==> src/rtl/branch_resolve_unit.sv <==
// branch_resolve_unit
//
// Branch resolution stage for the pipelined MIPS core. It sits in the ID
// stage after the forwarding muxes. The unit does the following:
//   - Accepts one branch per cycle.
//   - Holds a branch in WAIT until its forwarded operands are final.
//   - Registers the taken/not-taken decision, the link flag and a
//     prediction/mispredict pair for the fetch stage.
//
// Optional feature macro: BRANCH_BHT_EN
//   defined   : a table of 2-bit saturating counters supplies the prediction.
//   undefined : static not-taken prediction, so predicted is always 0 and
//               mispredict follows branch.
//
// Parameters:
//   WIDTH     operand width
//   PC_WIDTH  PC width
//   BHT_DEPTH number of counters (power of two, >= 2)
//
// Ports:
//   clk         rising-edge clock
//   reset       asynchronous, active-low reset
//   in_valid    branch presented this cycle
//   in_ready    unit can accept a branch this cycle
//   op          branch opcode. The encodings are:
//                 0 beq, 1 bgez, 2 bgtz, 3 blez, 4 bltz, 5 bne,
//                 6 bgezal, 7 bltzal, 8 b, 9-15 never taken
//   a1, a2      forwarded operands
//   pc          PC of the branch
//   operand_ok  a1/a2 are final this cycle
//   flush       kill any pending branch
//   out_valid   one-cycle pulse marking valid result registers
//   branch      resolved taken
//   link        taken link-type branch (ops 6 and 7)
//   predicted   prediction captured at accept
//   mispredict  predicted differs from branch

module branch_resolve_unit #(
    parameter int WIDTH     = 32,
    parameter int PC_WIDTH  = 32,
    parameter int BHT_DEPTH = 16
) (
    input  logic                clk,
    input  logic                reset,
    input  logic                in_valid,
    output logic                in_ready,
    input  logic [3:0]          op,
    input  logic [WIDTH-1:0]    a1,
    input  logic [WIDTH-1:0]    a2,
    input  logic [PC_WIDTH-1:0] pc,
    input  logic                operand_ok,
    input  logic                flush,
    output logic                out_valid,
    output logic                branch,
    output logic                link,
    output logic                predicted,
    output logic                mispredict
);

    localparam int IDX_W = $clog2(BHT_DEPTH);

    typedef enum logic {
        IDLE,
        WAIT
    } state_t;

    state_t              state;
    logic [3:0]          op_q;
    logic [PC_WIDTH-1:0] pc_q;
    logic                pred_q;

    logic                accept;
    logic                resolve;
    logic [3:0]          res_op;
    logic [PC_WIDTH-1:0] res_pc;
    logic                pred_rd;
    logic                res_pred;
    logic                taken;
    logic                is_link;

    // Decide whether a branch with opcode o is taken for operands x and y.
    // The single-operand compares treat x as signed, so the MSB is the sign bit.
    function automatic logic eval_taken(input logic [3:0] o,
                                        input logic [WIDTH-1:0] x,
                                        input logic [WIDTH-1:0] y);
        logic neg;
        logic zero;
        logic t;
        neg  = x[WIDTH-1];
        zero = (x == '0);
        case (o)
            4'd0:        t = (x == y);
            4'd1, 4'd6:  t = ~neg;
            4'd2:        t = ~neg & ~zero;
            4'd3:        t = neg | zero;
            4'd4, 4'd7:  t = neg;
            4'd5:        t = (x != y);
            4'd8:        t = 1'b1;
            default:     t = 1'b0;
        endcase
        return t;
    endfunction

    assign in_ready = (state == IDLE) && !flush;
    assign accept   = in_valid && in_ready;

    // A branch resolves in two cases. It can resolve directly from IDLE
    // when accepted with final operands. It can also resolve from WAIT once
    // operands are final. A flush in WAIT takes priority over operand_ok.
    assign resolve = (accept && operand_ok) ||
                     ((state == WAIT) && operand_ok && !flush);

    // From IDLE the live op/pc are used. In WAIT the latched copies are used,
    // while a1/a2 always come live from the forwarding network.
    assign res_op   = (state == IDLE) ? op : op_q;
    assign res_pc   = (state == IDLE) ? pc : pc_q;
    assign res_pred = (state == IDLE) ? pred_rd : pred_q;

    assign taken   = eval_taken(res_op, a1, a2);
    assign is_link = (res_op == 4'd6) || (res_op == 4'd7);

`ifdef BRANCH_BHT_EN
    logic [1:0]       bht [BHT_DEPTH];
    logic [IDX_W-1:0] rd_idx;
    logic [IDX_W-1:0] wr_idx;

    assign rd_idx  = pc[IDX_W+1:2];
    assign wr_idx  = res_pc[IDX_W+1:2];
    assign pred_rd = bht[rd_idx][1];

    // Saturating 2-bit counters, updated only at a resolve edge. A
    // combinational read therefore sees the previous edge's write.
    always_ff @(posedge clk or negedge reset) begin
        if (!reset) begin
            for (int i = 0; i < BHT_DEPTH; i++) begin
                bht[i] <= 2'b01;
            end
        end else if (resolve) begin
            if (taken && bht[wr_idx] != 2'b11) begin
                bht[wr_idx] <= bht[wr_idx] + 2'b01;
            end else if (!taken && bht[wr_idx] != 2'b00) begin
                bht[wr_idx] <= bht[wr_idx] - 2'b01;
            end
        end
    end
`else
    // Static not-taken prediction.
    assign pred_rd = 1'b0;
`endif

    // Some PC bits are never looked at (alignment bits, bits above the
    // table index, or the whole PC when there is no table).
    logic unused_pc_bits;
    assign unused_pc_bits = ^{pc, res_pc, IDX_W[0]};

    // Control FSM and registered results. In IDLE, op/pc/prediction are
    // captured on every accept, so a branch entering WAIT keeps them.
    always_ff @(posedge clk or negedge reset) begin
        if (!reset) begin
            state      <= IDLE;
            op_q       <= '0;
            pc_q       <= '0;
            pred_q     <= 1'b0;
            out_valid  <= 1'b0;
            branch     <= 1'b0;
            link       <= 1'b0;
            predicted  <= 1'b0;
            mispredict <= 1'b0;
        end else begin
            out_valid <= resolve;
            if (resolve) begin
                branch     <= taken;
                link       <= taken && is_link;
                predicted  <= res_pred;
                mispredict <= taken ^ res_pred;
            end
            case (state)
                IDLE: begin
                    if (accept) begin
                        op_q   <= op;
                        pc_q   <= pc;
                        pred_q <= pred_rd;
                        if (!operand_ok) begin
                            state <= WAIT;
                        end
                    end
                end
                WAIT: begin
                    if (flush || operand_ok) begin
                        state <= IDLE;
                    end
                end
                default: state <= IDLE;
            endcase
        end
    end

endmodule

==> config.mk <==
export PLATFORM = ihp-sg13g2
export DESIGN_NAME = branch_resolve_unit
export DESIGN_NICKNAME = d
export VERILOG_FILES = /design/src/rtl/branch_resolve_unit.sv
export SDC_FILE = /design/constraint.sdc
export NUM_CORES = 1
export LEC_CHECK = 0
export BUFFER_PORTS_ARGS = -buffer_cell sg13g2_buf_1
export CORE_ASPECT_RATIO = 0.9
export CORE_MARGIN = 20
export CORE_UTILIZATION = 39
export CTS_BUF_LIST = sg13g2_buf_2 sg13g2_buf_4 sg13g2_buf_8
export DETAILED_ROUTE_END_ITERATION = 10
export GPL_TIMING_DRIVEN = 0
export PLACE_DENSITY = 0.83
export SYNTH_ARGS = -nofsm -noshare
export SYNTH_HDL_FRONTEND = slang
export SYNTH_SLANG_ARGS = --single-unit
==> constraint.sdc <==
create_clock -name clk -period 1.4 [get_ports clk]
set_input_delay 0.35 -clock clk [delete_from_list [all_inputs] [get_ports clk]]
set_output_delay 0.35 -clock clk [all_outputs]
set_load 0.01 [all_outputs]
==> results.yml, run 1 <==
run_status:
  status: "finished clean"
detailed_routing:
  wl_per_cell_um: 25.0
  ant_nets: 0
  initialDrtViolationCount: 44
  vias: 1008
  route.metal3.wl_um: 2650
  drc: 0
  drt-metal2-wl_um: 2170
  drt_pass1_iterations: 4
  viasPerCell: 5.22
  wl_metal4_um: 3
  wl_um: 4820
placement:
  port-buffer-count: 77
  gp_congestion: 0.655
  post-dp-hpwl_um: 4520
cells_and_area:
  final_cell_mix: "buf_1 (80), xnor2_1 (33), nand4_1 (10)"
  n_antenna_cell: 0
  layout_commonest_cell: "buf_1"
  drive_above_1_share: 0.0674
  area_delta_synth_final_pct: 35.2
  num-nets-final: 300
power_and_ir_drop:
  p_total_mw: 0.643
  vdd_ir_drop_max_mv: 0.772
  powerDensity_nw_per_um2: 283
  cellLeakagePower_nw: 113
clock_network:
  cts_hold_repair.buffers: 0
  postCtsSetupRepairBufs: 0
  cts_buffers: 3
  insertion_delay_ns: 0.14
  cts_resized: 0
  clk_pin_slew_ns: 0.05
  cts_tree: "built"
  root_buffer: "buf_2"
  htreeDepth: 1
  cts_sinks: 8
  clk_path_buf_depth: 2
worst_setup_path:
  end_kind: "flop"
  path_max_fanout: 8
  cpPeakStageDelay_ns: 0.23
  path_cells: "buf_8 -> buf_1 -> nor2_1 -> or3_1 -> inv_2 -> nand2_1 -> nor3_1 -> a221oi_1 -> o21ai_1"
  r2r_cells: 9
  crit_path_start_kind: "flop"
  arrival_ns: 1.26
  regToRegSetupSlack_ns: 0.16
  worstSetupPathType: "reg -> reg"
  cpMaxStageDelayCell: "dfrbpq_1"
  rr_startpoint: "state"
  r2r_end: "mispredict"
  required_ns: 1.42
  worst-path-buf-inv: 3
  path_delay_family: "simple AND/OR/NAND/NOR gates"
global_route:
  antenna_found_initial: 0
  grt_start_max_net_pins: 9
  grt_pass1_wl_um: 7390
  grt_pass1_vias: 1140
  grt_usage: 0.0603
  grt.overflow.total: 0
timing:
  slew_headroom: 0.906
  rsz0062_at_grt: "false"
  drv_slew: 0
  period_needed_ns: 1.24
  hold_viol: 0
  fmax_mhz: 808
  period_share: 0.884
  drv_fanout: 0
  skew_ns: 0.00293
  final.setup.tns_ns: 0
  setup_violations: 0
  worst_slew_pin_slew_ns: 0.235
job:
  cap_violations: 0
synth:
  synth_top_area_share: 0.284
  yosysWarningCount: 1
  synth_seq_cells: 8
  synth_area_um2: 1680
  avgSynthCellArea_um2: 15.0
  yosysTopAreaCell: "xnor2_1"
  ys.flop_type: "dfrbpq_1"
  synth_area_leaders: "xnor2_1 (28%), dfrbpq_1 (23%), nand4_1 (6.5%)"
  synth_nets: 217
  yosys.cell_types.count: 27
  seq_area_frac_synth: 0.233
  synthCells: 112
worst_hold_path:
  min_path_type: "reg -> reg"
  whs_path_depth: 1
  hold_start: "link"
  min_to: "link"
die:
  core_um2: 3890
  die_area_um2: 11200
  fp.dieH_um: 102
  ios: 111
  start_util: 0.433
  tapCellCount: 0
  chipWidth_um: 109
  rows: 15
-- stage by stage --
step                worst slack (ns)  hold WS (ns)  utilization  cell area (um2)  instances
floorplan                      0.276         0.299            -             1680        112
global placement              0.0646         0.299        0.576             2240        189
detailed placement            0.0498         0.305        0.578             2250        190
CTS                            0.166         0.319        0.585             2280        193
global route                  0.0342         0.346        0.585             2280        193
finish                         0.162         0.316        0.585             2280        193
-- power breakdown --
| group | switching [mW] | total, mW | internal (mW) |
|---|---|---|---|
| Combinational | 0.0934 | 0.200 | 0.107 |
| Sequential | 0.0122 | 0.356 | 0.344 |
| Clock | 0.0448 | 0.0871 | 0.0423 |
| Total | 0.150 | 0.643 | 0.493 |
-- cells in the mapped netlist (2+ instances only) --
master     n
nor2b_1    3
a21oi_1    2
nand2_1    5
mux2_1     6
buf_1      2
nor3_1     4
nor2_2     2
a21o_1     3
nor4_1     5
o21ai_1    4
inv_1      3
xnor2_1   33
dfrbpq_1   8
nand4_1   10
nor4_2     5
nand3_1    3
nor2_1     4
-- registers in the layout, indices dropped and copies added, names as in the netlist --
signal / cells
state: 1
op_q: 4
mispredict: 1
link: 1
out_valid: 1
-- cell type report --
| cell class | count | area, um2 |
|---|---|---|
| Buffer | 3 | 38.1 |
| Clock buffer | 3 | 27.2 |
| Fill cell | 206 | 1610 |
| Inverter | 4 | 23.6 |
| Multi-Input combinational cell | 96 | 1220 |
| Sequential cell | 8 | 392 |
| Tie cell | 1 | 7.26 |
| Timing Repair Buffer | 78 | 566 |
-- metal layers --
metal	vias up	global-route usage	part of all wire
Metal1	573	-	-
Metal2	431	0.131	0.45
Metal3	4	0.112	0.55
Metal4	0	0	0.00062
Metal5	-	0	0
-- cells by family after synthesis --
logic type / Yosys count / synth area share
muxes: 7 / 0.0765
buffers and inverters: 7 / 0.0366
AOI/OAI and AO/OA: 10 / 0.0636
other: 1 / 0.00431
DFF: 8 / 0.233
and+or+nand+nor: 46 / 0.302
xor gates and xnor gates: 33 / 0.284
-- worst max path at each step --
stage | from | to | slack, ns | depth (start not counted)
3_5_place_dp | a1[23] | mispredict | 0.05 | 7
5_1_grt | state | mispredict | 0.03 | 9
6_report | state | mispredict | 0.16 | 9
4_1_cts | state | mispredict | 0.17 | 9
3_3_place_gp | a1[23] | mispredict | 0.06 | 7
2_1_floorplan | a1[25] | mispredict | 0.28 | 6
(Power assumes the default switching activity.)
==> run 2: changes to the inputs <==
--- a/config.mk
+++ b/config.mk
@@ -7,7 +7,7 @@
 export LEC_CHECK = 0
 export BUFFER_PORTS_ARGS = -buffer_cell sg13g2_buf_1
 export CORE_ASPECT_RATIO = 0.9
-export CORE_MARGIN = 20
+export CORE_MARGIN = 17
 export CORE_UTILIZATION = 39
 export CTS_BUF_LIST = sg13g2_buf_2 sg13g2_buf_4 sg13g2_buf_8
 export DETAILED_ROUTE_END_ITERATION = 10
==> run 2 against run 1 <==
Fmax shrank 2.1%. First-iteration DRC count grew 77%. Die area shrank 11%. Via count shrank 0.40%. Clock power grew 2.5%. Core utilization is the same. Largest cell class unchanged. Largest power group unchanged.
==> results.yml, run 2 (synthesized netlist as in run 1, its figures left out) <==
run_status:
  status: "finished clean"
detailed_routing:
  route.metal3.wl_um: 2280
  viasPerCell: 5.20
  vias: 1004
  wl_um: 4500
  wl_metal4_um: 24
  wl_per_cell_um: 23.3
  drc: 0
  ant_nets: 0
  drt_pass1_iterations: 4
  initialDrtViolationCount: 78
  drt-metal2-wl_um: 2200
worst_setup_path:
  path_max_fanout: 8
  r2r_cells: 9
  crit_end: "mispredict"
  rr_startpoint: "state"
  arrival_ns: 1.29
  crit_path_start_kind: "flop"
  end_kind: "flop"
  r2r_end: "mispredict"
  required_ns: 1.43
  worstSetupPathType: "reg -> reg"
  regToRegSetupSlack_ns: 0.14
  crit_start: "state"
die:
  core_um2: 3890
  start_util: 0.433
  rows: 15
  tapCellCount: 0
  fp.dieH_um: 96.3
  chipWidth_um: 103
  die_area_um2: 9950
  ios: 111
clock_network:
  postCtsSetupRepairBufs: 0
  cts_buffers: 3
  insertion_delay_ns: 0.15
  cts_sinks: 8
  cts_hold_repair.buffers: 0
  htreeDepth: 1
  clk_path_buf_depth: 2
  clk_pin_slew_ns: 0.05
  cts_resized: 0
  root_buffer: "buf_2"
  cts_tree: "built"
timing:
  slew_headroom: 0.915
  period_share: 0.903
  drv_fanout: 0
  fmax_mhz: 791
  drv_slew: 0
  rsz0062_at_grt: "false"
  setup_violations: 0
  hold_viol: 0
  final.setup.tns_ns: 0
  skew_ns: 0.00415
  worst_slew_pin_slew_ns: 0.214
  period_needed_ns: 1.26
cells_and_area:
  nFillCells: 225
  fin_area_um2: 2280
  num-nets-final: 300
  regMostFlops: "op_q"
  area_delta_synth_final_pct: 35.2
  drive_above_1_share: 0.0674
  layout_commonest_cell: "buf_1"
  n_antenna_cell: 0
  largest_register_ffs: 4
  final_cell_mix: "buf_1 (80), xnor2_1 (33), nand4_1 (10)"
global_route:
  grt.overflow.total: 0
  grt_pass1_vias: 1169
  grt_usage: 0.0643
  antenna_found_initial: 0
  grt_start_max_net_pins: 9
  grt_pass1_wl_um: 7130
power_and_ir_drop:
  vdd_ir_drop_max_mv: 0.586
  cellLeakagePower_nw: 111
  powerDensity_nw_per_um2: 284
worst_hold_path:
  min_path_type: "reg -> reg"
placement:
  port-buffer-count: 77
  gp_congestion: 0.646
  post-dp-hpwl_um: 4220
  placed_area_um2: 2250
job:
  cap_violations: 0
[run 2: cell counts in the layout (fill, tap and decap cells not counted)]
Identical to the previous run, type by type.
[run 2: metrics by stage]
stage,util,power (mW),hold slack [ns],setup slack [ns],instances
CTS,0.585,0.650,0.321,0.146,193
global placement,0.576,0.555,0.300,0.0930,189
detailed placement,0.578,0.562,0.308,0.0901,190
finish,0.585,0.647,0.315,0.136,193
floorplan,-,0.467,0.299,0.276,112
global route,0.585,0.683,0.330,0.0115,193
[run 2: where the power goes]
group,switching (mW),internal (mW)
logic,0.0940,0.107
clock network,0.0469,0.0423
registers,0.0126,0.344
total,0.153,0.493
[run 2: worst min path at each step]
stage / startpoint / to / cells past startpoint
2_1_floorplan: op_q[0] / op_q[0] / 1
3_3_place_gp: link / link / 1
3_5_place_dp: link / link / 1
4_1_cts: link / link / 1
5_1_grt: link / link / 1
6_report: link / link / 1
[run 2: per-layer routing]
metal,share of wire,global-route usage,vias up
Metal5,0,0,-
Metal4,0.0053,0,0
Metal1,-,-,569
Metal3,0.51,0.113,10
Metal2,0.49,0.149,425
[run 2: cell type report]
cell class              count  area [um2]  share of cell area
multi-input cells          96        1220               0.537
repair buffers             78         566               0.249
flip-flops and latches      8         392               0.172
plain buffers               3        38.1              0.0167
clock buffers               3        27.2              0.0120
inverters                   4        23.6              0.0104
tie cells                   1        7.26             0.00319
[run 2: worst max-delay path: stages, from the launching register on]
cell      delay, ns
dfrbpq_1       0.24
buf_8          0.10
buf_1          0.14
nor2_1         0.08
or3_1          0.20
inv_2          0.05
nand2_1        0.07
nor3_1         0.16
a221oi_1       0.07
o21ai_1        0.05
